File: src/rtl/toy_memory.sv
`timescale 1ns/1ps
`default_nettype none
// ============================================================================
// Module      : toy_memory
// Description : Byte-wide scratch memory behind a four-phase processor
//               handshake. An access is requested by raising mem_en with the
//               address on d_out. It then passes through one address cycle,
//               WAIT_STATES wait cycles and one transfer cycle. In DONE, ready
//               is raised and held until mem_en drops. Addresses at or above
//               2**DEPTH_LOG2 report err, return 8'hFF on reads and never
//               write. Dropping mem_en before the transfer edge aborts the
//               access. Memory contents are not affected by reset.
//
// Parameters  : DEPTH_LOG2  - log2 of storage size in bytes (1..8)
//               WAIT_STATES - wait cycles inserted before each transfer (0..15)
//
// Ports       : clk      in   system clock, rising edge
//               reset    in   asynchronous, active-low reset
//               mem_en   in   access request, held for the whole access
//               write_en in   1 = write, 0 = read; sampled with the address
//               d_out    in   address byte (request cycle) / write data (XFER)
//               d_in     out  registered read data
//               ready    out  registered access-complete flag
//               busy     out  high in ADDR, WAIT and XFER
//               err      out  address out of range, valid while ready = 1
//
// Revision    : 1.0 - initial release
// ============================================================================
module toy_memory #(
    parameter int DEPTH_LOG2  = 5,
    parameter int WAIT_STATES = 2
) (
    input  logic       clk,
    input  logic       reset,
    input  logic       mem_en,
    input  logic       write_en,
    input  logic [7:0] d_out,
    output logic [7:0] d_in,
    output logic       ready,
    output logic       busy,
    output logic       err
);

    localparam int         c_DEPTH     = 2 ** DEPTH_LOG2;
    localparam logic [8:0] c_DEPTH_W   = 9'(c_DEPTH);
    localparam logic [3:0] c_WAIT_LOAD = 4'(WAIT_STATES);

    typedef enum logic [2:0] {
        ST_IDLE = 3'd0,
        ST_ADDR = 3'd1,
        ST_WAIT = 3'd2,
        ST_XFER = 3'd3,
        ST_DONE = 3'd4
    } state_t;

    state_t     r_state;
    state_t     w_state_nxt;
    logic [3:0] r_cnt;
    logic [3:0] w_cnt_nxt;
    logic [7:0] r_addr;
    logic [7:0] w_addr_nxt;
    logic       r_wr;
    logic       w_wr_nxt;
    logic [7:0] r_d_in;
    logic [7:0] w_d_in_nxt;
    logic       r_ready;
    logic       w_ready_nxt;
    logic       r_err;
    logic       w_err_nxt;
    logic       w_mem_we;
    logic       w_in_range;

    // Storage has no reset: contents survive reset by design.
    logic [7:0] r_mem [c_DEPTH];

    // Widen by one bit so DEPTH_LOG2 = 8 (256 bytes) compares correctly.
    assign w_in_range = ({1'b0, r_addr} < c_DEPTH_W);

    // ------------------------------------------------------------------------
    // State and output registers
    // ------------------------------------------------------------------------
    always_ff @(posedge clk or negedge reset) begin
        if (!reset) begin
            r_state <= ST_IDLE;
            r_cnt   <= 4'd0;
            r_addr  <= 8'h00;
            r_wr    <= 1'b0;
            r_d_in  <= 8'h00;
            r_ready <= 1'b0;
            r_err   <= 1'b0;
        end else begin
            r_state <= w_state_nxt;
            r_cnt   <= w_cnt_nxt;
            r_addr  <= w_addr_nxt;
            r_wr    <= w_wr_nxt;
            r_d_in  <= w_d_in_nxt;
            r_ready <= w_ready_nxt;
            r_err   <= w_err_nxt;
        end
    end

    // ------------------------------------------------------------------------
    // Next-state and datapath decode
    // ------------------------------------------------------------------------
    always_comb begin
        w_state_nxt = r_state;
        w_cnt_nxt   = r_cnt;
        w_addr_nxt  = r_addr;
        w_wr_nxt    = r_wr;
        w_d_in_nxt  = r_d_in;
        w_ready_nxt = r_ready;
        w_err_nxt   = r_err;
        w_mem_we    = 1'b0;

        case (r_state)
            ST_IDLE: begin
                if (mem_en) begin
                    w_addr_nxt  = d_out;
                    w_wr_nxt    = write_en;
                    w_cnt_nxt   = c_WAIT_LOAD;
                    w_state_nxt = ST_ADDR;
                end
            end

            ST_ADDR: begin
                if (!mem_en) begin
                    w_cnt_nxt   = 4'd0;
                    w_state_nxt = ST_IDLE;
                end else if (c_WAIT_LOAD != 4'd0) begin
                    w_state_nxt = ST_WAIT;
                end else begin
                    w_state_nxt = ST_XFER;
                end
            end

            ST_WAIT: begin
                if (!mem_en) begin
                    w_cnt_nxt   = 4'd0;
                    w_state_nxt = ST_IDLE;
                end else if (r_cnt <= 4'd1) begin
                    // Counter reaches zero on this edge; WAIT therefore
                    // occupies exactly WAIT_STATES cycles.
                    w_cnt_nxt   = 4'd0;
                    w_state_nxt = ST_XFER;
                end else begin
                    w_cnt_nxt   = r_cnt - 4'd1;
                end
            end

            ST_XFER: begin
                if (!mem_en) begin
                    w_state_nxt = ST_IDLE;
                end else begin
                    w_state_nxt = ST_DONE;
                    if (r_wr) begin
                        w_mem_we = w_in_range;
                    end else begin
                        w_d_in_nxt = w_in_range ? r_mem[r_addr[DEPTH_LOG2-1:0]] : 8'hFF;
                    end
                end
            end

            ST_DONE: begin
                // ready rises on the first DONE edge and holds until the
                // processor releases mem_en.
                if (mem_en) begin
                    w_ready_nxt = 1'b1;
                    w_err_nxt   = ~w_in_range;
                end else begin
                    w_ready_nxt = 1'b0;
                    w_err_nxt   = 1'b0;
                    w_state_nxt = ST_IDLE;
                end
            end

            default: begin
                w_cnt_nxt   = 4'd0;
                w_ready_nxt = 1'b0;
                w_err_nxt   = 1'b0;
                w_state_nxt = ST_IDLE;
            end
        endcase
    end

    // ------------------------------------------------------------------------
    // Memory write port; only an XFER with mem_en still high can write, and
    // reset forces IDLE, so a cancelled access never reaches this port.
    // ------------------------------------------------------------------------
    always_ff @(posedge clk) begin
        if (w_mem_we) begin
            r_mem[r_addr[DEPTH_LOG2-1:0]] <= d_out;
        end
    end

    assign d_in  = r_d_in;
    assign ready = r_ready;
    assign err   = r_err;
    assign busy  = (r_state == ST_ADDR) || (r_state == ST_WAIT) || (r_state == ST_XFER);

endmodule
`default_nettype wire
File: config.mk
export PLATFORM = ihp-sg13g2
export DESIGN_NAME = toy_memory
export DESIGN_NICKNAME = d
export VERILOG_FILES = /design/src/rtl/toy_memory.sv
export SDC_FILE = /design/constraint.sdc
export NUM_CORES = 1
export LEC_CHECK = 0
export BUFFER_PORTS_ARGS = -buffer_cell sg13g2_buf_4
export CAP_MARGIN = 5
export CORE_MARGIN = 24
export CORE_UTILIZATION = 40
export DETAILED_ROUTE_END_ITERATION = 10
export HOLD_SLACK_MARGIN = 0.03
export SLEW_MARGIN = 20
export SYNTH_ARGS = -nofsm -noshare
export SYNTH_HDL_FRONTEND = slang
export SYNTH_SLANG_ARGS = --single-unit
File: constraint.sdc
create_clock -name clk -period 3.94 [get_ports clk]
set_input_delay 0.788 -clock clk [delete_from_list [all_inputs] [get_ports clk]]
set_output_delay 0.788 -clock clk [all_outputs]
set_load 0.02 [all_outputs]
* Word level (Yosys, flattened, before mapping) *
Memories as Yosys holds them, arrays and structs flattened.
Cells that the tools add are included.
Widths: inputs -> output; s select.

cells by class
  muxes and demuxes = 22
  bitwise operators = 3
  equal/unequal tests = 8
  reduce and logical (&&, ||, !) cells = 9
  magnitude comparators = 2
  $add $sub $neg = 1

operators by type and width
  operator             count
  $mux 4               4
  $pmux 4 s4           1
  $mux 3               5
  $pmux 3 s5           1
  $reduce_and 3->1     3
  $lt 8x6->1 const B   1
  $mux 8               1
  $mux 1               7
  $eq 3x2->1 const B   2
  $ne 2x2->1 const B   3
  $le 4x1->1 const B   1
  $pmux 1 s2           2
  $reduce_or 4->1      1
  $sub 4x1->4 const B  1
  $eq 3x1->1 const B   1
  $eq 3x3->1 const B   1
  $logic_not 3->1      1
  $ne 3x3->1 const B   1
  $not 1->1            3
  $logic_or 1x1->1     2
  $mux 2               1
  $reduce_and 2->1     1
  $reduce_or 2->1      1

storage, ports and cells
  memories = 1
  input bits = 12
  output and inout bits = 11
  flip-flop bits (word level) = 26
  RAM bits = 256
  logic and storage cells = 53

memories
  memory  words  width  rd ports  clocked after memory_dff  wr ports  line  text
  r_mem   32     8      1         0                         1         74    logic [7:0] r_mem [c_DEPTH];

* Depth between registers and ports, before layout *
Gate-level depths: netlist (run 1).

  depth after elaboration = 6
  gate-level depth with buffers = 10

* Worst setup path before layout (run 1) *
OpenSTA, ideal clock, no wires.

  path kind = input-to-reg
  start point = input port mem_en
  end point = memory r_mem[17][7]
  path buffers = 3
  required time = 3.818 ns
  arrival time = 1.671 ns
  library setup time = 0.122 ns
  slack = 2.147 ns
  cell stages on the path = 8
  cell sequence = buf_8 -> and2_1 -> buf_4 -> and2_2 -> nand4_1 -> nor2_1 -> buf_8 -> mux2_1

between the ends
  cells in the longest elaborated chain, start to end = 4

RTL lines
  element                       line  text
  start: declaration            35    input logic mem_en,
  $mux 1                        151   if (!mem_en) begin
  $mux 1                        115   case (r_state)
  $mux 1                        190   if (w_mem_we) begin
  $mux 1 (not written as such)  191   r_mem[r_addr[DEPTH_LOG2-1:0]] <= d_out;
  end: declaration              74

Every way passes these cells.

* Worst setup path in the final report (run 1) *
  start point = register r_addr[0]
  end point = register r_d_in[4] (netlist: d_in[4])

between the ends
  cells in the longest elaborated chain, start to end = 2

RTL lines
  element                                     line  text
  start: declaration                          60    logic [7:0] r_addr;
  start signal: assignment                    94    r_addr <= w_addr_nxt;
  $mem_v2 32x8 or $lt 8x6->1 (tied branches)  -
  $mux 8 (*)                                  158   w_d_in_nxt = w_in_range ? r_mem[r_addr[DEPTH_LOG2-1:0]] : 8'hFF;
  end signal: assignment                      96    r_d_in <= w_d_in_nxt;
  end: declaration                            64    logic [7:0] r_d_in;

Mark *: on every way between the ends. The rest lies on a longest branch, timed or not.
A chain may end at the register's enable or synchronous reset.

==> out/results.txt, run 1 <==
Final HPWL DP - 33600 um
# rows - 64
Hold path depth - 1
WP data arrival - 2380 ps
Max cap viols - 0
R2R cell count - 8
Min Tclk post-route - 2200 ps
Part of the cycle the worst path needs - 55.8%
Int Pwr - 6.20 mW
Die area - 87400 sq um
Dominant cell type by area after synthesis - dfrbpq_1
Flop-to-flop setup slack - 1740 ps
Placed insts - 1241
Hold slack - 270 ps
Unique masters post-synth - 35
Most used cell, CP - buf_1
Die X-Extent - 296 um
Pre-antenna DRT Iters - 4
H-tree levels - 3
Clock Latency Late Sink - 310 ps
Setup TNS - 0 ps
Clock skew - 5.92 ps
Largest net degree at the start of global routing - 9
Ports - 23
Rel. slew slack - 72.1%
Sequential fraction of the synthesis area - 56.3%
Post-synthesis instance total - 993
Reg2reg start - r_addr[0]
Crit-path cells - buf_1 -> buf_1 -> buf_1 -> mux4_1 -> mux2_1 -> nand3_1 -> and3_1 -> a21oi_1
Number of DRC markers in iteration 0 - 370
Gate power share - 12.4%
Slew @ Worst Pin - 700 ps
CP delay by family, top - buffers and inverters
Mapped Avg Cell Area - 24.7 sq um
Multi-input gate area - 9400 sq um
Sequential power share - 54.2%
Antenna violations before repair - 0
Power per cell area - 269 nW/um^2
Initial Util - 41.0%
Die Span Y - 296 um
Largest stage delay, worst path - 400 ps
# DRC - 0
Core Area - 59800 sq um
CTS resizes - 0
Final number of hold-violating endpoints - 0
Hold_sp - r_cnt[3]
Gpl congestion - 0.484
Setup repair after global routing missed its margin - false
Worst-path clk slew - 30 ps
Gr usage total - 6.66%
Most common cell after layout, fill and taps aside - mux2_1
Overflow after GRT - 0
Wire per inst - 34.9 um
Most frequent cells in the layout - mux2_1 (317), dfrbpq_1 (282), tiehi (256)
Synth top area share - 56.3%
Clock power frac - 33.3%
Status - finished clean
Sw Pwr - 1.37 mW
Seq cells post-synth - 282
CP Data Required Time - 4120 ps
TritonCTS clock tree - built
CP Class - reg -> reg
Max-fanout violation count - 0
Startpoint types - register
Buf/Inv on CP - 3
F_max - 455 MHz
Metal4 wire len - 772 um
Layout fillers - 3252
Reg-to-Reg End - d_in[4]
Cts hold-fix bufs - 0
Min-Delay Path Class - reg -> reg
Switch share - 18.0%
Synth top area cells - dfrbpq_1 (56%), mux2_1 (23%), mux4_1 (5.9%), buf_4 (1.9%), nand3_1 (1.7%)
Hold path endpoint - r_cnt[3]
Number of antenna diodes - 0
P&R area growth vs syn - 14.6%
Wl on Metal2 - 23400 um
Cts bufs inserted - 45
Peak supply drop - 2440 uV
P_leak - 2170 nW
CP Max Fanout - 8
Vias post-DR - 7938
Detailed-route vias per instance - 6.15
Metal3 wire length - 20800 um
Share of cells above drive strength 1 - 6.27%
Worst setup EP type - register
CP max-delay cell - mux4_1
CTS max path bufs - 3
Final net count - 1300
Highest metal used - Metal4
Final ANT Viol Nets - 0
Syn Std Cell Area - 24500 sq um
Register area - 13800 sq um
Post-CTS setup repair buffer count - 0
Tapcells - 0
Post-route insts no fill - 1291
Synthesis Warnings - 1
Vias in the first global route - 8680
Setup violators final - 0
Slew Viols, Final - 0
Final wirelength - 45000 um
PortBufs - 22
Clock Sinks - 282
Root Driver - buf_8
First-pass GRT wire length - 66700 um
-- flip-flops by register name, indices dropped and copies added, names as in the netlist --
name	cells
r_addr	8
r_mem	256
ready	1
r_cnt	4
r_state	3
err	1
d_in	8
r_wr	1
-- power groups by stage --
stage | Clock (mW) | Combinational [mW] | Sequential [mW]
2_1_floorplan | 0 | 0.751 | 4.12
6_report | 2.52 | 0.942 | 4.10
4_1_cts | 2.54 | 0.942 | 4.11
3_5_place_dp | 0 | 0.940 | 4.14
5_1_grt | 2.64 | 1.01 | 4.12
3_3_place_gp | 0 | 0.936 | 4.14
-- kinds of logic after synthesis --
group                  synth area share, %
XOR/XNOR                            0.0592
flip-flops                            56.3
other                               0.0296
buffers and inverters                 5.33
AND/OR/NAND/NOR                       6.97
multiplexers                          29.4
AO/OA/AOI/OAI                         1.93
-- area by class of cell --
class | count | area share, %
tie cells | 256 | 6.61
flip-flops and latches | 282 | 49.2
repair buffers | 103 | 3.23
inverters | 9 | 0.174
clock buffers | 50 | 7.37
multi-input cells | 591 | 33.4
-- worst max path at each step --
stage	startpoint	end	slack, ps	depth (start not counted)
6_report	r_addr[0]	d_in[4]	1740	8
5_1_grt	r_addr[0]	d_in[4]	1600	8
4_1_cts	r_addr[0]	d_in[4]	1720	8
3_5_place_dp	mem_en	r_mem[27][2]	1550	6
3_3_place_gp	mem_en	r_mem[19][5]	1590	6
2_1_floorplan	mem_en	r_mem[17][7]	2150	8
-- metrics by stage --
step | utilization, % | setup slack, ps | area [sq um] | power [mW]
6_report | 47.0 | 1740 | 28100 | 7.57
5_1_grt | 47.0 | 1600 | 28100 | 7.76
4_1_cts | 47.0 | 1720 | 28100 | 7.59
3_5_place_dp | 43.5 | 1550 | 26000 | 5.08
3_3_place_gp | 43.5 | 1590 | 26000 | 5.07
2_1_floorplan | - | 2150 | 26400 | 4.87
-- cells in the mapped netlist (all sizes together) --
cell    count
and3        4
buf       110
a21oi      15
dfrbpq    282
and4        5
a221oi      4
nand3      46
and2       22
o21ai       9
nand2      22
inv         9
nand3b      4
nor4        5
a22oi      17
nand4       7
a21o        1
nor2       45
or2         6
mux4       38
nor3        4
nand2b     11
nor2b       7
tiehi       1
or3         1
xnor2       1
mux2      317
-- layer usage --
layer,vias up,GRT usage [%]
Metal3,125,11.3
Metal1,4148,-
Metal2,3665,15.8
Metal4,0,0
Metal5,-,0
Power figures use the tool's default switching activity.
==> run 2: changes to the inputs <==
- ABC_AREA: not set -> 1
- clock period: 3.94 -> 1.8 ns (I/O delays scaled with it)
==> run 2 against run 1 <==
  * Worst hold slack worse by 30 ps
  * Sequential power is 130% higher
  * Sequential share of layout area is 2.4 points lower
  * Utilization is 1.1 points higher
  * Critical path depth is 4 higher
  * Worst setup slack worse by 1600 ps
  * Global-route usage is 0.86 points higher
==> out/results.txt, run 2 <==
Rel. slew slack - 82.4% (was 72.1%)
GR Layer Usage Metal3 - 12.6% (was 11.3%)
F_max - 606 MHz (was 455 MHz)
Largest net degree at the start of global routing - 9 (unchanged)
Clock skew - 10.9 ps (was 5.92 ps)
Min Tclk post-route - 1650 ps (was 2200 ps)
Post-CTS setup repair buffer count - 0 (unchanged)
CP Class - reg -> reg (unchanged)
Metal4 usage - 0.183% (was 0%)
Dominant cell type by area after synthesis - dfrbpq_1 (unchanged)
Die X-Extent - 298 um (was 296 um)
# rows - 65 (was 64)
Ys flop type - dfrbpq_1 (unchanged)
Final ANT Viol Nets - 0 (unchanged)
Die Span Y - 298 um (was 296 um)
Mapped Avg Cell Area - 15.8 sq um (was 24.7 sq um)
Buf/Inv on CP - 3 (unchanged)
Worst setup EP type - register (unchanged)
Top cells by count, synth - nand2_1 (470), dfrbpq_1 (282), o21ai_1 (272) (was mux2_1 (317), dfrbpq_1 (282), nand3_1 (46))
Root Driver - buf_8 (unchanged)
Detailed-route vias per instance - 5.64 (was 6.15)
CP Data Required Time - 1990 ps (was 4120 ps)
Top-count cell post-synth - nand2_1 (was mux2_1)
Most used cell, CP - nor2_1 (was buf_1)
Cts hold-fix bufs - 0 (unchanged)
Gr usage total - 7.52% (was 6.66%)
Slew @ Worst Pin - 440 ps (was 700 ps)
Min-Delay Path Class - in -> reg (was reg -> reg)
Power per cell area - 597 nW/um^2 (was 269 nW/um^2)
Status - finished clean (unchanged)
H-tree levels - 3 (unchanged)
Vias in the first global route - 11300 (was 8680)
CTS resizes - 0 (unchanged)
Antenna violations before repair - 0 (unchanged)
PortBufs - 22 (unchanged)
Share of cells above drive strength 1 - 8.44% (was 6.27%)
Vias post-DR - 11300 (was 7938)
CP max-delay cell - dfrbpq_1 (was mux4_1)
Gpl congestion - 0.459 (was 0.484)
Final number of hold-violating endpoints - 0 (unchanged)
Pre-antenna DRT Iters - 5 (was 4)
Busiest layer in global routing - Metal2 (unchanged)
Post-synthesis instance total - 1581 (was 993)
Tapcells - 0 (unchanged)
Setup repair after global routing missed its margin - false (unchanged)
Die area - 88900 sq um (was 87400 sq um)
Synth top area cells - dfrbpq_1 (55%), nand2_1 (14%), o21ai_1 (9.9%), nor2_1 (3.8%), buf_8 (3.5%) (was dfrbpq_1 (56%), mux2_1 (23%), mux4_1 (5.9%), buf_4 (1.9%), nand3_1 (1.7%))
Final net count - 2011 (was 1300)
Synth top area share - 55.2% (was 56.3%)
# DRC - 0 (unchanged)
Max-fanout violation count - 0 (unchanged)
Setup TNS - 0 ps (unchanged)
WP data arrival - 1840 ps (was 2380 ps)
Largest register FFs - 256 (unchanged)
CP Max Fanout - 8 (unchanged)
TritonCTS clock tree - built (unchanged)
Cts bufs inserted - 45 (unchanged)
Wire per inst - 25.6 um (was 34.9 um)
Final wirelength - 51300 um (was 45000 um)
Flop-to-flop setup slack - 150 ps (was 1740 ps)
Reg2reg start - r_addr[0] (unchanged)
P_leak - 2140 nW (was 2170 nW)
Clock Latency Late Sink - 310 ps (about the same)
Layout fillers - 3591 (was 3252)
Number of DRC markers in iteration 0 - 583 (was 370)
Overflow after GRT - 0 (unchanged)
Seq cells post-synth - 282 (unchanged)
Clock Sinks - 282 (unchanged)
Peak supply drop - 10900 uV (was 2440 uV)
Unique masters post-synth - 26 (was 35)
Final WS setup - 150 ps (was 1740 ps)
Number of antenna diodes - 0 (unchanged)
First-pass GRT wire length - 78100 um (was 66700 um)
Setup violators final - 0 (unchanged)
Largest stage delay, worst path - 280 ps (was 400 ps)
Syn Std Cell Area - 25000 sq um (was 24500 sq um)
CP Launch Point - r_addr[0] (unchanged)
CTS max path bufs - 3 (unchanged)
Hold_sp - write_en (was r_cnt[3])
Part of the cycle the worst path needs - 91.7% (was 55.8%)
Core Area - 61400 sq um (was 59800 sq um)
Startpoint types - register (unchanged)
Initial Util - 40.7% (was 41.0%)
GR Metal2 Demand/Resource - 17.8% (was 15.8%)
Final HPWL DP - 39000 um (was 33600 um)
Synthesis Warnings - 1 (unchanged)
Worst-path clk slew - 30 ps (about the same)
Most common cell after layout, fill and taps aside - nand2_1 (was mux2_1)
Slew Viols, Final - 0 (unchanged)
Crit-path cells - nor2_1 -> buf_1 -> buf_1 -> buf_1 -> nand2_1 -> nand2_1 -> nor2_1 -> nor2_1 -> nor2_1 -> nand3_1 -> nor2b_1 -> nor2b_1 (was buf_1 -> buf_1 -> buf_1 -> mux4_1 -> mux2_1 -> nand3_1 -> and3_1 -> a21oi_1)
Ports - 23 (unchanged)
Dpl ws - 182 ps (was 1550 ps)
Max cap viols - 0 (unchanged)
Most frequent cells in the layout - nand2_1 (470), dfrbpq_1 (282), o21ai_1 (272) (was mux2_1 (317), dfrbpq_1 (282), tiehi (256))
Sequential fraction of the synthesis area - 55.2% (was 56.3%)
CP delay by family, top - simple AND/OR/NAND/NOR gates (was buffers and inverters)
P&R area growth vs syn - 18.1% (was 14.6%)
[run 2: cell types whose count changed in the layout (fill, tap and decap cells not counted), sizes merged, moves of 7 or more]
cell   delta
nor2b    +84
nand4     -7
inv      +25
nand2   +490
o21ai   +263
buf     +122
mux4     -38
nand3    +39
nor2     +90
and2     -18
mux2    -317
[run 2: cell type report]
class,instances,area (sq um),area share [%]
Clock buffer,50,2070,7.01
Inverter,34,189,0.639
Multi-Input combinational cell,1155,9550,32.3
Sequential cell,282,13800,46.8
Tie cell,256,1860,6.29
Timing Repair Buffer,225,2060,6.99
[run 2: path summary, 6_finish.rpt]
| check | to | cells after the start |
|---|---|---|
| worst max-delay path | d_in[6] | 12 |
| worst min-delay path | r_wr | 3 |
| worst max register to register | d_in[6] | 12 |
| worst min register to register | r_cnt[3] | 2 |
| max in group asynchronous | r_addr[7] | 3 |
| min in group asynchronous | r_addr[1] | 1 |
[run 2: worst min-delay path: cells and delay by family]
family	cells	cell delay [ps]
AO/OA/AOI/OAI	1	30
AND/OR/NAND/NOR	1	60
buffers and inverters	1	60
[run 2: power breakdown]
group | switching (mW) | internal, mW
clock network | 1.91 | 3.66
logic | 1.72 | 0.857
registers | 0.265 | 9.23
total | 3.90 | 13.8
[run 2: metal layers]
layer	wire length, um	part of all wire, %	vias to the layer above
Metal4	1440	2.8	4
Metal2	26300	51	5141
Metal5	9	0.018	-
Metal3	23600	46	212
Metal1	-	-	5940
[run 2: logic make-up (layout without fill, tap and decap cells)]
family | Yosys count | after routing | share of synthesized area (%)
buffers and inverters | 143 | 309 | 6.62
and+or+nand+nor | 849 | 849 | 26.9
xor gates and xnor gates | 1 | 1 | 0.0580
AOI/OAI and AO/OA | 305 | 305 | 11.2
other | 1 | 256 | 0.0290
DFF | 282 | 282 | 55.2
[run 2: metrics by stage]
stage	hold slack (ps)	util, %	cell area, sq um	power (mW)	std cells
2_1_floorplan	249	-	26900	11.0	1836
3_3_place_gp	263	44.7	27500	12.1	1952
3_5_place_dp	261	44.7	27500	12.1	1952
4_1_cts	203	48.1	29500	17.7	2002
5_1_grt	211	48.1	29500	18.2	2002
6_report	240	48.1	29500	17.7	2002
==> run 3: changes to the inputs <==
- CELL_PAD_IN_SITES_DETAIL_PLACEMENT: not set -> 1
- CELL_PAD_IN_SITES_GLOBAL_PLACEMENT: not set -> 2
- CORE_UTILIZATION: 40 -> 38
- PLACE_DENSITY_LB_ADDON: not set -> 0.1
==> run 3 against run 2 <==
  * Maximum frequency is 1.9% higher
  * Worst setup slack better by 30 ps
  * Global-route usage grew 0.60 points
  * Sequential power about the same
  * Sequential cell count unchanged
  * Sequential share of layout area is essentially flat
  * Critical endpoint is now r_mem[3][0]
  * Clock power grew 0.7%
  * Worst hold slack got worse by 4.1 ps
  * Total power rose by 1.2%
==> out/results.txt, run 3 (same netlist as run 2, synthesis figures left out) <==
Antenna violations before repair - 0 (unchanged)
Detailed-route vias per instance - 5.56 (was 5.64)
Number of DRC markers in iteration 0 - 407 (was 583)
Setup violators final - 0 (unchanged)
Die Span Y - 305 um (was 298 um)
Startpoint types - register (unchanged)
CTS resizes - 0 (unchanged)
TritonCTS clock tree - built (unchanged)
Metal4 usage - 0.0869% (was 0.183%)
Setup TNS - 0 ps (unchanged)
Final HPWL DP - 43700 um (was 39000 um)
Min Tclk post-route - 1620 ps (was 1650 ps)
Rel. slew slack - 82.7% (was 82.4%)
Ports - 23 (unchanged)
Tapcells - 0 (unchanged)
First-pass GRT wire length - 86700 um (was 78100 um)
Power per cell area - 604 nW/um^2 (was 597 nW/um^2)
Layout fillers - 4496 (was 3591)
Setup repair after global routing missed its margin - false (unchanged)
Final number of hold-violating endpoints - 0 (unchanged)
Vias post-DR - 11100 (was 11300)
Max-fanout violation count - 0 (unchanged)
Gpl congestion - 0.466 (was 0.459)
P_leak - 2180 nW (was 2140 nW)
PortBufs - 22 (unchanged)
Vias in the first global route - 11800 (was 11300)
Slew @ Worst Pin - 433 ps (was 440 ps)
Root Driver - buf_8 (unchanged)
WP data arrival - 1790 ps (was 1840 ps)
Die X-Extent - 305 um (was 298 um)
# rows - 67 (was 65)
Largest register FFs - 256 (unchanged)
Crit-path cells - buf_1 -> nand2_2 -> inv_2 -> and2_1 -> buf_2 -> nand2_2 -> buf_1 -> o21ai_1 (was nor2_1 -> buf_1 -> buf_1 -> buf_1 -> nand2_1 -> nand2_1 -> nor2_1 -> nor2_1 -> nor2_1 -> nand3_1 -> nor2b_1 -> nor2b_1)
Final wirelength - 57500 um (was 51300 um)
Status - finished clean (unchanged)
Largest stage delay, worst path - 250 ps (was 280 ps)
Number of antenna diodes - 0 (unchanged)
Pre-antenna DRT Iters - 4 (was 5)
CP Max Fanout - 8 (unchanged)
Worst-path clk slew - 30 ps (about the same)
Min-Delay Path Class - in -> reg (unchanged)
CP Data Required Time - 1970 ps (was 1990 ps)
Area after DPL - 27500 sq um (about the same)
Largest net degree at the start of global routing - 9 (unchanged)
Initial Util - 38.6% (was 40.7%)
CP max-delay cell - buf_1 (was dfrbpq_1)
Slew Viols, Final - 0 (unchanged)
Post-CTS setup repair buffer count - 0 (unchanged)
Final ANT Viol Nets - 0 (unchanged)
Clock Sinks - 282 (unchanged)
Clock Latency Late Sink - 310 ps (about the same)
Most common cell after layout, fill and taps aside - nand2_1 (unchanged)
Cts hold-fix bufs - 0 (unchanged)
Buf/Inv on CP - 4 (was 3)
P&R area growth vs syn - 18.1% (about the same)
Die area - 92800 sq um (was 88900 sq um)
Worst setup EP type - register (unchanged)
CP Class - reg -> reg (unchanged)
GR Metal2 Demand/Resource - 19.6% (was 17.8%)
Final net count - 2006 (was 2011)
GR Layer Usage Metal3 - 13.4% (was 12.6%)
CTS max path bufs - 3 (unchanged)
CP delay by family, top - buffers and inverters (was simple AND/OR/NAND/NOR gates)
Share of cells above drive strength 1 - 8.86% (was 8.44%)
Gr usage total - 8.11% (was 7.52%)
Busiest layer in global routing - Metal2 (unchanged)
# DRC - 0 (unchanged)
Part of the cycle the worst path needs - 90.0% (was 91.7%)
Core Area - 64900 sq um (was 61400 sq um)
Cts bufs inserted - 45 (unchanged)
Most frequent cells in the layout - nand2_1 (470), dfrbpq_1 (282), o21ai_1 (272) (unchanged)
Wire per inst - 28.8 um (was 25.6 um)
H-tree levels - 3 (unchanged)
Max cap viols - 0 (unchanged)
Final Instance Area - 29600 sq um (was 29500 sq um)
Clock skew - 7.17 ps (was 10.9 ps)
Peak supply drop - 8370 uV (was 10900 uV)
Total power - 17.9 mW (was 17.7 mW)
Overflow after GRT - 0 (unchanged)
F_max - 617 MHz (was 606 MHz)
-- run 3: per-layer routing --
metal   wire length [um]  up-vias
Metal2             30500     5064
Metal5                 0        -
Metal1                 -     5936
Metal3             26400      105
Metal4               706        0
-- run 3: metrics by stage --
step,util (%),std cells,hold WS (ps),worst slack (ps)
after global routing,45.5,1997,211,25.6
after detailed placement,42.4,1947,266,40.5
after CTS,45.5,1997,210,178
final,45.5,1997,236,180
after global placement,42.4,1947,265,53.0
after floorplan,-,1836,249,524
-- run 3: path summary, 6_finish.rpt --
path                                start     endpoint  slack, ps  cells past startpoint
min in group asynchronous           reset         r_wr        270                      1
worst max-delay path            r_addr[0]  r_mem[3][0]        180                      8
max in group asynchronous           reset      d_in[1]       1070                      3
worst min register to register   r_cnt[3]     r_cnt[3]        280                      2
worst max register to register  r_addr[0]  r_mem[3][0]        180                      8
worst min-delay path             write_en         r_wr        240                      3
-- run 3: layout make-up --
class                   instances  area, sq um  area share (%)
clock buffers                  50         2070            7.01
inverters                      34          189           0.638
multi-input cells            1155         9550            32.3
flip-flops and latches        282        13800            46.7
tie cells                     256         1860            6.28
repair buffers                220         2080            7.04
-- run 3: power breakdown --
part	switching, mW	total (mW)	internal [mW]
combinational	1.83	2.76	0.928
clock	1.96	5.62	3.66
sequential	0.260	9.49	9.23
total	4.05	17.9	13.8
-- run 3: worst register-to-register path, stage by stage (launching register included) --
cell and delay (ps):
dfrbpq_1 230, buf_1 250, nand2_2 180, inv_2 120
and2_1 130, buf_2 150, nand2_2 130, buf_1 180
o21ai_1 110
